## config.mk

```make
export PLATFORM = ihp-sg13g2
export DESIGN_NAME = gpu_pixel_writer
export DESIGN_NICKNAME = d
export VERILOG_FILES = /design/src/rtl/gpu_pkg.sv /design/src/rtl/gpu_sync_fifo.sv /design/src/rtl/gpu_pixel_writer.sv
export SDC_FILE = /design/constraint.sdc
export NUM_CORES = 1
export LEC_CHECK = 0
export BUFFER_PORTS_ARGS = -buffer_cell sg13g2_buf_2
export CAP_MARGIN = 40
export CORE_ASPECT_RATIO = 0.8
export CORE_MARGIN = 20
export CORE_UTILIZATION = 50
export CTS_BUF_LIST = sg13g2_buf_4 sg13g2_buf_8
export DETAILED_ROUTE_END_ITERATION = 8
export GPL_ROUTABILITY_DRIVEN = 1
export PLACE_DENSITY = 0.71
export REMOVE_ABC_BUFFERS = 1
export SYNTH_ARGS = -nofsm -noshare
export SYNTH_HDL_FRONTEND = slang
export SYNTH_SLANG_ARGS = --single-unit
```

## constraint.sdc

```tcl
create_clock -name clk -period 2.85 [get_ports clk]
set_input_delay 0 -clock clk [delete_from_list [all_inputs] [get_ports clk]]
set_output_delay 0 -clock clk [all_outputs]
set_load 0.05 [all_outputs]
```

## src/rtl/gpu_pkg.sv

```systemverilog
// Shared screen geometry, widths, FSM encoding and the framebuffer write entry.
package gpu_pkg;

  localparam int WIDTH        = 640;
  localparam int HEIGHT       = 480;
  localparam int WIDTH_BITS   = 10;
  localparam int HEIGHT_BITS  = 9;
  localparam int CHANNEL_BITS = 8;
  localparam int ADDR_BITS    = 19;
  localparam int DATA_BITS    = 3 * CHANNEL_BITS;

  typedef enum logic [0:0] {
    ST_IDLE  = 1'b0,
    ST_WRITE = 1'b1
  } state_t;

  typedef struct packed {
    logic [ADDR_BITS-1:0] addr;
    logic [DATA_BITS-1:0] data;
  } wr_ent_t;

  // y*w + x as a sum of shifted copies of y, one per set bit of the constant w
  // (640 -> (y<<9) + (y<<7) + x). w is always a parameter, so this folds to adders.
  function automatic logic [ADDR_BITS-1:0] pix_addr(input logic [WIDTH_BITS-1:0]  x,
                                                     input logic [HEIGHT_BITS-1:0] y,
                                                     input int                     w);
    logic [ADDR_BITS-1:0] acc;
    logic [ADDR_BITS-1:0] ye;
    ye  = {{(ADDR_BITS-HEIGHT_BITS){1'b0}}, y};
    acc = {{(ADDR_BITS-WIDTH_BITS){1'b0}}, x};
    for (int i = 0; i < ADDR_BITS; i++) begin
      if (w[i]) acc = acc + (ye << i);
    end
    return acc;
  endfunction

endpackage

```

## src/rtl/gpu_sync_fifo.sv

```systemverilog
// Single-clock FIFO; push and pop in the same cycle both take effect.
module gpu_sync_fifo #(
  parameter int W     = 8,
  parameter int DEPTH = 4
) (
  input  logic         clk,
  input  logic         rst,
  input  logic         push_i,
  input  logic [W-1:0] wdata_i,
  input  logic         pop_i,
  output logic [W-1:0] rdata_o,
  output logic         full_o,
  output logic         empty_o,
  output logic         last_o
);

  localparam int AW = $clog2(DEPTH);

  logic [W-1:0]  mem_q [DEPTH];
  logic [AW-1:0] wptr_q, rptr_q;
  logic [AW:0]   cnt_q;
  logic          do_push, do_pop;

  assign full_o  = (cnt_q == (AW+1)'(DEPTH));
  assign empty_o = (cnt_q == '0);
  assign last_o  = (cnt_q == (AW+1)'(1));
  assign do_push = push_i && !full_o;
  assign do_pop  = pop_i && !empty_o;
  assign rdata_o = mem_q[rptr_q];

  // Storage array; contents need no reset since the count gates visibility.
  always_ff @(posedge clk) begin
    if (do_push) mem_q[wptr_q] <= wdata_i;
  end

  // Pointers and occupancy; pointers wrap naturally as DEPTH is a power of two.
  always_ff @(posedge clk or posedge rst) begin
    if (rst) begin
      wptr_q <= '0;
      rptr_q <= '0;
      cnt_q  <= '0;
    end else begin
      if (do_push) wptr_q <= wptr_q + 1'b1;
      if (do_pop)  rptr_q <= rptr_q + 1'b1;
      case ({do_push, do_pop})
        2'b10:   cnt_q <= cnt_q + 1'b1;
        2'b01:   cnt_q <= cnt_q - 1'b1;
        default: cnt_q <= cnt_q;
      endcase
    end
  end

endmodule

```

## src/rtl/gpu_pixel_writer.sv

```systemverilog
// Pixel writer: clips incoming pixels, queues {addr,data} and drains them to the
// framebuffer SRAM with a we/ack handshake, one write per cycle when acked.
module gpu_pixel_writer #(
  parameter int WIDTH      = gpu_pkg::WIDTH,
  parameter int HEIGHT     = gpu_pkg::HEIGHT,
  parameter int FIFO_DEPTH = 4
) (
  input  logic                             clk,
  input  logic                             rst,
  input  logic                             pix_valid_i,
  output logic                             pix_ready_o,
  input  logic [gpu_pkg::WIDTH_BITS-1:0]   x_i,
  input  logic [gpu_pkg::HEIGHT_BITS-1:0]  y_i,
  input  logic [gpu_pkg::CHANNEL_BITS-1:0] r_i,
  input  logic [gpu_pkg::CHANNEL_BITS-1:0] g_i,
  input  logic [gpu_pkg::CHANNEL_BITS-1:0] b_i,
  output logic [gpu_pkg::ADDR_BITS-1:0]    mem_addr_o,
  output logic [gpu_pkg::DATA_BITS-1:0]    mem_data_o,
  output logic                             mem_we_o,
  input  logic                             mem_ack_i,
  output logic [15:0]                      clip_cnt_o,
  output logic                             idle_o
);

  import gpu_pkg::state_t;
  import gpu_pkg::ST_IDLE;
  import gpu_pkg::ST_WRITE;
  import gpu_pkg::wr_ent_t;
  import gpu_pkg::pix_addr;

  state_t      state_q, state_d;
  logic [15:0] clip_q, clip_d;
  wr_ent_t     push_ent, head_ent;
  logic        fifo_full, fifo_empty, fifo_last;
  logic        accept, in_range, push, pop;

  // Ready depends only on registered occupancy, so a same-cycle pop never raises it.
  assign pix_ready_o   = !fifo_full;
  assign accept        = pix_valid_i && pix_ready_o;
  assign in_range      = (int'(x_i) < WIDTH) && (int'(y_i) < HEIGHT);
  assign push          = accept && in_range;
  assign pop           = (state_q == ST_WRITE) && mem_ack_i;
  assign push_ent.addr = pix_addr(x_i, y_i, WIDTH);
  assign push_ent.data = {r_i, g_i, b_i};

  gpu_sync_fifo #(
    .W     ($bits(wr_ent_t)),
    .DEPTH (FIFO_DEPTH)
  ) u_fifo (
    .clk     (clk),
    .rst     (rst),
    .push_i  (push),
    .wdata_i (push_ent),
    .pop_i   (pop),
    .rdata_o (head_ent),
    .full_o  (fifo_full),
    .empty_o (fifo_empty),
    .last_o  (fifo_last)
  );

  // State register; async reset drops mem_we_o immediately, aborting a write.
  always_ff @(posedge clk or posedge rst) begin
    if (rst) state_q <= ST_IDLE;
    else     state_q <= state_d;
  end

  // Next state: leave WRITE only when the acked entry was the last and nothing arrives.
  always_comb begin
    state_d = state_q;
    case (state_q)
      ST_IDLE:  if (!fifo_empty) state_d = ST_WRITE;
      ST_WRITE: if (mem_ack_i && fifo_last && !push) state_d = ST_IDLE;
      default:  state_d = ST_IDLE;
    endcase
  end

  // Outputs: present the FIFO head while writing, zeros otherwise.
  always_comb begin
    mem_we_o   = 1'b0;
    mem_addr_o = '0;
    mem_data_o = '0;
    if (state_q == ST_WRITE) begin
      mem_we_o   = 1'b1;
      mem_addr_o = head_ent.addr;
      mem_data_o = head_ent.data;
    end
  end

  // Clip counter next value, saturating at all-ones.
  always_comb begin
    clip_d = clip_q;
    if (accept && !in_range && (clip_q != 16'hFFFF)) clip_d = clip_q + 16'd1;
  end

  // Clip counter register.
  always_ff @(posedge clk or posedge rst) begin
    if (rst) clip_q <= '0;
    else     clip_q <= clip_d;
  end

  assign clip_cnt_o = clip_q;
  assign idle_o     = (state_q == ST_IDLE) && fifo_empty;

endmodule

```

==> results of run 1 <==
[power breakdown]
group	internal, mW	switching (mW)
registers	5.45	0.476
logic	2.01	2.21
clock network	1.26	0.753
total	8.72	3.44
[cell families after synthesis]
| group | after synthesis |
|---|---|
| simple gates | 220 |
| flops | 196 |
| mux | 173 |
| compound gates | 98 |
| buf+inv | 80 |
| xor+xnor | 41 |
| other cells | 1 |
[synthesized netlist by cell type, types with 6 or more instances]
library cell | number | share of area, %
buf_2 | 18 | 0.92
a21oi_1 | 14 | 0.72
and2_1 | 58 | 3.0
nand2b_1 | 7 | 0.36
buf_1 | 43 | 1.8
nor3_1 | 11 | 0.56
mux2_1 | 130 | 13
mux4_1 | 43 | 9.2
nand2_1 | 74 | 3.0
nand3_1 | 12 | 0.61
and3_1 | 6 | 0.43
dfrbpq_1 | 196 | 54
inv_1 | 13 | 0.40
xor2_1 | 9 | 0.74
nor2_1 | 24 | 0.98
o21ai_1 | 69 | 3.5
nor2b_1 | 7 | 0.36
xnor2_1 | 32 | 2.6
[layer usage]
layer / routed length, um / share of wire, % / GRT usage [%] / up-vias
Metal1: - / - / - / 3613
Metal2: 16100 / 53 / 18.5 / 2905
Metal3: 13900 / 46 / 13.3 / 65
Metal4: 235 / 0.78 / 0 / 0
Metal5: 0 / 0 / 0 / -
[worst max-delay path: cells and delay by family (launching register included)]
family	cells	cell delay (ps)
and+or+nand+nor	1	90
DFF	1	350
buffers and inverters	3	740
muxes	1	350
[worst max-delay path by stage]
stage                           startpoint                 end  slack, ps  cells after the start
after CTS                 u_fifo.rptr_q[0]      mem_data_o[11]        960                      5
after global routing       u_fifo.cnt_q[1]  u_fifo.mem_q[3][6]        870                      8
after detailed placement   u_fifo.cnt_q[1]  u_fifo.mem_q[3][6]       1040                      8
final                     u_fifo.rptr_q[0]       mem_addr_o[4]       1000                      5
after global placement     u_fifo.cnt_q[1]  u_fifo.mem_q[3][6]       1070                      8
after floorplan            u_fifo.cnt_q[0]  u_fifo.mem_q[0][0]        -30                      6
[state kept, by name, summed over array words and instances (netlist names)]
signal         count
state_q            1
u_fifo.rptr_q      2
clip_cnt_o        16
u_fifo.wptr_q      2
u_fifo.cnt_q       3
u_fifo.mem_q     172
[stage by stage]
step / std cells / cell area (um2) / hold WS, ps / setup WS (ps)
floorplan: 913 / 18400 / 129 / -30.0
global placement: 1093 / 19900 / 221 / 1070
detailed placement: 1093 / 19900 / 221 / 1040
CTS: 1180 / 21600 / 32.6 / 963
global route: 1180 / 21600 / 42.4 / 875
finish: 1180 / 21600 / 38.6 / 1000
[final cells by class]
| type | instances | area, um2 | share of cell area (%) |
|---|---|---|---|
| clock buffers | 49 | 1160 | 5.35 |
| clock inverters | 4 | 21.8 | 0.101 |
| inverters | 13 | 70.8 | 0.328 |
| multi-input cells | 532 | 7440 | 34.4 |
| flip-flops and latches | 196 | 9600 | 44.5 |
| tie cells | 172 | 1250 | 5.78 |
| repair buffers | 214 | 2060 | 9.54 |
[repair_timing]
| action | 4_1_cts | 5_1_grt |
|---|---|---|
| endpoints found under the hold margin | 131 | 0 |
| hold buffers | 34 | 0 |
| gates resized for setup | 0 | 0 |
| setup buffers | 0 | 0 |
==> run metrics, run 1 <==
flop2flop setup slack=1100 ps; Initial Utilization=51.9%; Crit path top cell by count=buf_1; CP max stage cell=buf_1; grt ovf=0; status=finished, violations left; FP Rows=43; compound-cell area share of the yosys netlist=5.32%; Syn Area/Cell=21.9 um2; Tmin final=1850 ps; Setup crit start kind=flip-flop; core region area=34200 um2; total power of the final layout=12.2 mW; Final Util=63.2%; Hold Startpoint=x_i[7]; setup TNS=0 ps; R2R cell count=8; commonest non-fill, non-tap cell in the layout=dfrbpq_1; Final #Nets=1225; clock tree sinks=196; synth warn=1; IO Count=109; Clock H-tree levels=5; wire per inst=25.7 um; CP max stage delay=approximately 360 ps; max-fanout violation count=1; Simple-Gate Fraction of Synth Area=10.7%; number of DRC markers in iteration 0=approximately 250; CTS clock-pin slew for the worst setup and hold paths=approximately 30 ps; TritonCTS buffer count=49; Critical R2R Launch=u_fifo.cnt_q[1]; TritonRoute pass-1 iters=4; aggregate routed wire length=30300 um; initial antenna violation count=0; clk_skew=approximately 6.6 ps; Max VDD drop=6.91 mV; hold path depth=3; vias in the first global route=approximately 7200; Post-Synthesis Cells=809; Final Setup Violations=0; Layout fillers=1652; clock root cell=buf_8; Slew Limit Fails=0; cell leakage power=934 nW; GPL Wtd Cong=about 0.50; clock buffer depth=3; GRT Total Usage=7.80%; dpl hpwl=22900 um; Setup CP Type=reg -> out; final period utilization=64.8%; Max Fclk=542 MHz; Hold EP=u_fifo.mem_q[1][31]; xor/xnor share of the synthesized area=3.36%; WP data arrival=approximately 1900 ps; CP Max Fanout=7; top_reg_cell synth=dfrbpq_1; synth-to-layout area growth=21.9%; n_diodes=0; Via-to-Cell Ratio=5.58; Die Footprint=52200 um2; routed vias=6583; die height=about 210 um; Post-DRT Antenna Nets=0; CP endpoint kind=output pin; largest family of logic cells by synthesized area=multiplexers; failing checks=fanout limit; Distinct cells, synth=34; most frequent cells in the layout=196 x dfrbpq_1, 172 x tiehi, 130 x mux2_1; power density cells=between 500 and 600 nW/um2; crit path cell chain=buf_1 -> buf_1 -> mux4_1 -> and2_1 -> buf_2; CTS tree=done; Worst Hold Class=in -> reg; Worst-Skew Late Latency=310 ps; Die X-Extent=between 200 and 300 um; worst reg2reg endpoint=u_fifo.mem_q[3][6]; layout cell share with drive strength beyond 1=13.7%; synthesized cell area=about 18000 um2; multiplexer area fraction after synthesis=22.6%; CP required=2850 ps; port bufs=108; worst-margin pin slew=between 400 and 500 ps; register area share after synthesis=54.2%; # DRC=0; Tapcells=0; RSZ-0062 raised after global routing=no; max_cap viols=0; Fin. Hold Viols=0; Relative slew margins=between 80% and 90%; largest net degree at the start of global routing=17; number of synthesized register bits=196; first-pass GRT wire length=~48000 um
Power figures use the tool's default switching activity.
==> run 2, diff against run 1 <==
--- a/config.mk
+++ b/config.mk
@@ -13,7 +13,7 @@
 export CTS_BUF_LIST = sg13g2_buf_4 sg13g2_buf_8
 export DETAILED_ROUTE_END_ITERATION = 8
 export GPL_ROUTABILITY_DRIVEN = 1
-export PLACE_DENSITY = 0.71
+export PLACE_DENSITY = 0.74
 export REMOVE_ABC_BUFFERS = 1
 export SYNTH_ARGS = -nofsm -noshare
 export SYNTH_HDL_FRONTEND = slang
==> constraint.sdc (replaced) <==
create_clock -name clk -period 1.6 [get_ports clk]
set_input_delay 0 -clock clk [delete_from_list [all_inputs] [get_ports clk]]
set_output_delay 0 -clock clk [all_outputs]
set_load 0.05 [all_outputs]
==> run 2 against run 1 <==
  * The run still ends with fanout limit unresolved
  * Combinational power increased by 81%
  * Worst setup slack got worse by 860 ps
  * Cell count increased by 1.9%
  * Critical endpoint is now mem_addr_o[0]
  * Count of clock-buffer cells in the layout unchanged
  * Worst hold slack improved by 7.8 ps
  * Design area increased by 1.3%
  * Global-route usage increased by 0.17 points
  * Die area unchanged
  * First-iteration DRC count decreased by 5.5%
  * Clock power increased by 78%
==> run metrics, run 2 (synthesis gave the netlist of run 1 again) <==
number of DRC markers in iteration 0=240 (was 254); CP max stage delay=320 ps (was 360 ps); die height=208 um (unchanged); post-route cell area=21900 um2 (was 21600 um2); CP Max Fanout=8 (was 7); TritonCTS buffer count=49 (unchanged); commonest non-fill, non-tap cell in the layout=dfrbpq_1 (unchanged); switching power=6.18 mW (was 3.44 mW); WP depth=4 (was 5); Slew Limit Fails=0 (unchanged); final period utilization=between 90 and 100%; grt ovf=0 (unchanged); synth-to-layout area growth=23.5% (was 21.9%); CP max stage cell=dfrbpq_1 (was buf_1); largest net degree at the start of global routing=17 (unchanged); Max VDD drop=13.0 mV (was 6.91 mV); # DRC=0 (unchanged); Hold Startpoint=x_i[7] (unchanged); Largest Register=u_fifo.mem_q (unchanged); IO Count=109 (unchanged); worst-margin pin slew=300 ps (was 429 ps); Clk pwr share=16.5% (was 16.6%); Critical R2R Launch=u_fifo.cnt_q[2] (was u_fifo.cnt_q[1]); worst reg2reg endpoint=u_fifo.mem_q[3][36] (was u_fifo.mem_q[3][6]); clock buffer depth=3 (unchanged); FP Rows=43 (unchanged); clock root cell=buf_8 (unchanged); Critical path buffers and inverters=2 (was 3); failing checks=fanout limit (unchanged); clk_skew=8.76 ps (was 6.61 ps); Multi-input gate area=7440 um2 (unchanged); Seq pwr share=48.4% (was 48.7%); Final Setup Violations=0 (unchanged); sw frac=28.4% (was 28.3%); Top delay family on crit path=buffers and inverters (unchanged); Max Fclk=689 MHz; port bufs=108 (unchanged); clock tree sinks=196 (unchanged); dpl hpwl=23800 um (was 22900 um); Initial Utilization=51.9% (unchanged); setup TNS=0 ps (unchanged); Post-DRT Antenna Nets=0 (unchanged); worst hold slack=46.4 ps (was 38.6 ps); cell leakage power=927 nW (was 934 nW); Crit path top cell by count=buf_2 (was buf_1); crit path cell chain=buf_2 -> mux4_1 -> and2_1 -> buf_2 (was buf_1 -> buf_1 -> mux4_1 -> and2_1 -> buf_2); Metal4 WL post-DR=278 um (was 235 um); P_int=15.6 mW (was 8.72 mW); initial antenna violation count=0 (unchanged); status=finished, violations left (unchanged); Relative slew margins=88.0% (was 82.9%); Worst Hold Class=in -> reg (unchanged); Setup crit start kind=flip-flop (unchanged); most frequent cells in the layout=196 x dfrbpq_1, 172 x tiehi, 133 x buf_2 (was 196 x dfrbpq_1, 172 x tiehi, 130 x mux2_1); power density cells=996 nW/um2 (was 563 nW/um2); wire per inst=25.8 um (was 25.7 um); top routing layer in use=Metal4 (unchanged); Comb pwr share=35.1% (was 34.7%); first-pass GRT wire length=49000 um (was 47600 um); R2R cell count=8 (unchanged); placed cell area=20200 um2 (was 19900 um2); max-fanout violation count=1 (unchanged); n_diodes=0 (unchanged); Metal3 routed wirelength=14300 um (was 13900 um); Die Footprint=52200 um2 (unchanged); Metal2 wire length=16400 um (was 16100 um); CTS clock-pin slew for the worst setup and hold paths=30 ps (about the same); TritonRoute pass-1 iters=4 (unchanged); Worst-Skew Late Latency=300 ps (was 310 ps); Setup CP Type=reg -> out (unchanged); layout cell share with drive strength beyond 1=16.0% (was 13.7%); GRT Total Usage=7.97% (was 7.80%); total power of the final layout=21.8 mW (was 12.2 mW); Hold EP=u_fifo.mem_q[1][31] (unchanged); Die X-Extent=250 um (unchanged); max reg flops=172 (unchanged); Reg area=9600 um2 (unchanged); max_cap viols=0 (unchanged); Tapcells=0 (unchanged); RSZ-0062 raised after global routing=no (unchanged); CP endpoint kind=output pin (unchanged); CP required=1600 ps (was 2850 ps); WP data arrival=1450 ps (was 1850 ps); post-CTS sizing=0 (unchanged); routed vias=6677 (was 6583); aggregate routed wire length=31000 um (was 30300 um); flop2flop setup slack=220 ps (was 1100 ps); vias in the first global route=7329 (was 7237); Fin. Hold Viols=0 (unchanged); core region area=34200 um2 (unchanged); Final #Nets=1247 (was 1225); Tmin final=approximately 1500 ps; GPL Wtd Cong=0.495 (was 0.496); Layout fillers=1608 (was 1652); Clock H-tree levels=5 (unchanged); CTS tree=done (unchanged); hold path depth=3 (unchanged); Via-to-Cell Ratio=5.55 (was 5.58)
==> run 2: cell count changes in the layout (fill, tap and decap cells not counted), sizes merged <==
cell         before  now
buf             229  252
dlygate4sd3      34   33
==> run 2: how the worst max path moves through the flow <==
stage,start,endpoint,slack (ps)
after floorplan,u_fifo.cnt_q[0],u_fifo.mem_q[0][0],-1280
after global placement,y_i[2],u_fifo.mem_q[2][40],80
after detailed placement,y_i[2],u_fifo.mem_q[0][40],-30
after CTS,u_fifo.rptr_q[0],mem_addr_o[0],110
after global routing,u_fifo.rptr_q[0],mem_addr_o[0],40
final,u_fifo.rptr_q[0],mem_addr_o[0],150
==> run 2: layout make-up <==
cell class | count | area share (%)
inverters | 13 | 0.323
clock buffers | 49 | 5.28
tie cells | 172 | 5.71
multi-input cells | 532 | 34.0
clock inverters | 4 | 0.0995
flip-flops and latches | 196 | 43.9
repair buffers | 236 | 10.7
==> run 2: per-layer routing <==
metal	global-route usage (%)	up-vias
Metal2	18.8	2977
Metal1	-	3649
Metal3	13.5	51
Metal5	0	-
Metal4	0.0680	0
==> run 2: repair_timing <==
action | 4_1_cts | 5_1_grt
hold buffers | 33 | 0
setup endpoints to repair | 0 | 0
setup buffers | 0 | 0
hold endpoints to repair | 126 | 0
==> run 2: worst min-delay path, delay by kind of cell <==
family / cells / cell delay, ps
buf+inv: 1 / 70
xor+xnor: 1 / 160
compound gates: 1 / 80
==> run 2: stage by stage <==
stage	setup slack, ps	std cells	utilization (%)
6_report	149	1202	64.0
3_3_place_gp	78.2	1116	59.0
5_1_grt	39.3	1202	64.0
3_5_place_dp	-27.7	1116	59.0
4_1_cts	109	1202	64.0
2_1_floorplan	-1280	913	-
==> run 2: power by group through the flow <==
stage / combinational, mW / sequential, mW / clock, mW
floorplan: 5.72 / 10.7 / 0
global placement: 7.57 / 10.6 / 0
detailed placement: 7.66 / 10.6 / 0
CTS: 7.76 / 10.6 / 3.62
global route: 8.19 / 10.7 / 3.84
finish: 7.65 / 10.5 / 3.59
==> run 3, diff against run 2 <==
--- a/config.mk
+++ b/config.mk
@@ -7,13 +7,15 @@
 export LEC_CHECK = 0
 export BUFFER_PORTS_ARGS = -buffer_cell sg13g2_buf_2
 export CAP_MARGIN = 40
+export CELL_PAD_IN_SITES_DETAIL_PLACEMENT = 0
+export CELL_PAD_IN_SITES_GLOBAL_PLACEMENT = 1
 export CORE_ASPECT_RATIO = 0.8
 export CORE_MARGIN = 20
-export CORE_UTILIZATION = 50
+export CORE_UTILIZATION = 45
 export CTS_BUF_LIST = sg13g2_buf_4 sg13g2_buf_8
 export DETAILED_ROUTE_END_ITERATION = 8
 export GPL_ROUTABILITY_DRIVEN = 1
-export PLACE_DENSITY = 0.74
+export PLACE_DENSITY = 0.79
 export REMOVE_ABC_BUFFERS = 1
 export SYNTH_ARGS = -nofsm -noshare
 export SYNTH_HDL_FRONTEND = slang
==> run 3 against run 2 <==
  * The run still ends with fanout limit unresolved
  * Clock power barely moved
  * First-iteration DRC count fell by 19%
  * Highest routed layer unchanged
  * Largest power group unchanged
  * Sequential share of layout area fell by 0.11 points
  * Sequential power barely moved
==> run metrics, run 3 (synthesis gave the netlist of run 1 again) <==
status=finished, violations left (unchanged); failing checks=fanout limit (unchanged); Layout fillers=2019 (was 1608); largest net degree at the start of global routing=17 (unchanged); wire per inst=25.5 um (was 25.8 um); pre-CTS WS=24.5 ps (was -27.7 ps); Setup crit start kind=flip-flop (unchanged); CTS clock-pin slew for the worst setup and hold paths=30 ps (about the same); Slew Limit Fails=0 (unchanged); port bufs=108 (unchanged); R2R cell count=8 (unchanged); Metal4 WL post-DR=130 um (was 278 um); core region area=38500 um2 (was 34200 um2); number of DRC markers in iteration 0=194 (was 240); Post-Place Cells=1116 (unchanged); routed vias=6638 (was 6677); CP endpoint kind=output pin (unchanged); TritonCTS buffer count=49 (unchanged); grt ovf=0 (unchanged); Setup CP Type=reg -> out (unchanged); clock buffer depth=3 (unchanged); first-pass GRT wire length=48400 um (was 49000 um); Tmin final=1420 ps (was 1450 ps); FP Rows=46 (was 43); dpl hpwl=23200 um (was 23800 um); final period utilization=89.0% (was 90.7%); GRT Total Usage=7.15% (was 7.97%); Die Footprint=56900 um2 (was 52200 um2); Via-to-Cell Ratio=5.52 (was 5.55); clk_skew=5.68 ps (was 8.76 ps); Reg area=9600 um2 (unchanged); postcts setup bufs=0 (unchanged); Post-DRT Antenna Nets=0 (unchanged); CP Max Fanout=8 (unchanged); Setup WS post-layout=176 ps (was 149 ps); most frequent cells in the layout=196 x dfrbpq_1, 172 x tiehi, 130 x mux2_1 (was 196 x dfrbpq_1, 172 x tiehi, 133 x buf_2); Final #Nets=1247 (unchanged); GPL Wtd Cong=0.498 (was 0.495); TritonRoute pass-1 iters=4 (unchanged); max_cap viols=0 (unchanged); n_diodes=0 (unchanged); Die X-Extent=262 um (was 250 um); layout cell share with drive strength beyond 1=15.8% (was 16.0%); Worst Hold Class=in -> async (was in -> reg); Critical R2R Launch=u_fifo.cnt_q[2] (unchanged); Worst-Skew Late Latency=310 ps (was 300 ps); Metal2 wire length=16400 um (about the same); Max VDD drop=10.1 mV (was 13.0 mV); Relative slew margins=88.8% (was 88.0%); Initial Utilization=46.1% (was 51.9%); RSZ-0062 raised after global routing=no (unchanged); power density cells=995 nW/um2 (was 996 nW/um2); Largest Register=u_fifo.mem_q (unchanged); max reg flops=172 (unchanged); cell leakage power=1180 nW (was 927 nW); worst-margin pin slew=280 ps (was 300 ps); non-filler cells, final=1202 (unchanged); Fin. Hold Viols=0 (unchanged); CTS tree=done (unchanged); WP data arrival=1420 ps (was 1450 ps); aggregate routed wire length=30600 um (was 31000 um); Metal3 routed wirelength=14100 um (was 14300 um); max-fanout violation count=1 (unchanged); vias in the first global route=7264 (was 7329); clock root cell=buf_8 (unchanged); clock tree sinks=196 (unchanged); worst reg2reg endpoint=u_fifo.mem_q[1][23] (was u_fifo.mem_q[3][36]); CP required=1600 ps (about the same); # DRC=0 (unchanged); IO Count=109 (unchanged); initial antenna violation count=0 (unchanged); Final Setup Violations=0 (unchanged); Multi-input gate area=7440 um2 (unchanged); synth-to-layout area growth=23.8% (was 23.5%); flop2flop setup slack=210 ps (was 220 ps); Tapcells=0 (unchanged); Clock H-tree levels=5 (unchanged); Max Fclk=702 MHz (was 689 MHz); commonest non-fill, non-tap cell in the layout=dfrbpq_1 (unchanged); die height=217 um (was 208 um)
-- run 3: final cells by class --
| class | count | share of cell area (%) |
|---|---|---|
| clock buffers | 49 | 5.27 |
| clock inverters | 4 | 0.0993 |
| inverters | 13 | 0.323 |
| multi-input cells | 532 | 33.9 |
| flip-flops and latches | 196 | 43.8 |
| tie cells | 172 | 5.69 |
| repair buffers | 236 | 10.9 |
-- run 3: worst max-delay path, stage by stage (launching register included) --
cell and delay (ps):
dfrbpq_1 350, buf_4 260, mux4_1 280, and2_1 90, buf_2 140
-- run 3: where the power goes --
| part | switching [mW] | internal, mW |
|---|---|---|
| sequential | 0.819 | 9.70 |
| combinational | 3.96 | 3.71 |
| clock | 1.36 | 2.25 |
| total | 6.14 | 15.7 |
-- run 3: timing repair --
action	CTS	global route
hold endpoints to repair	128	0
endpoints found under the setup margin	0	2
gates resized for setup	0	1
hold buffers	33	0
-- run 3: metrics by stage --
stage | instance area, um2 | total power [mW] | utilization [%] | TNS [ps] | hold WS (ps)
global route | 21900 | 22.9 | 57.0 | 0 | 17.4
finish | 21900 | 21.8 | 57.0 | 0 | 21.0
global placement | 20200 | 18.2 | 52.5 | 0 | 219
CTS | 21900 | 22.1 | 57.0 | 0 | 9.81
floorplan | 18400 | 16.4 | - | -134980 | 129
detailed placement | 20200 | 18.3 | 52.5 | 0 | 220
-- run 3: worst max-delay path by stage --
| stage | slack, ps | depth (start not counted) | start | endpoint |
|---|---|---|---|---|
| finish | 180 | 4 | u_fifo.rptr_q[0] | mem_addr_o[1] |
| floorplan | -1280 | 6 | u_fifo.cnt_q[0] | u_fifo.mem_q[0][0] |
| detailed placement | 20 | 10 | y_i[2] | u_fifo.mem_q[3][40] |
| CTS | 50 | 4 | u_fifo.rptr_q[0] | mem_data_o[6] |
| global route | 20 | 4 | u_fifo.rptr_q[1] | mem_data_o[6] |
| global placement | 60 | 10 | y_i[2] | u_fifo.mem_q[1][40] |
-- run 3: routing by layer --
metal / GRT usage, % / vias to the layer above / share of wire [%]
Metal1: - / 3662 / -
Metal5: 0 / - / 0
Metal3: 12.1 / 33 / 46
Metal4: 0 / 0 / 0.42
Metal2: 17.0 / 2943 / 54
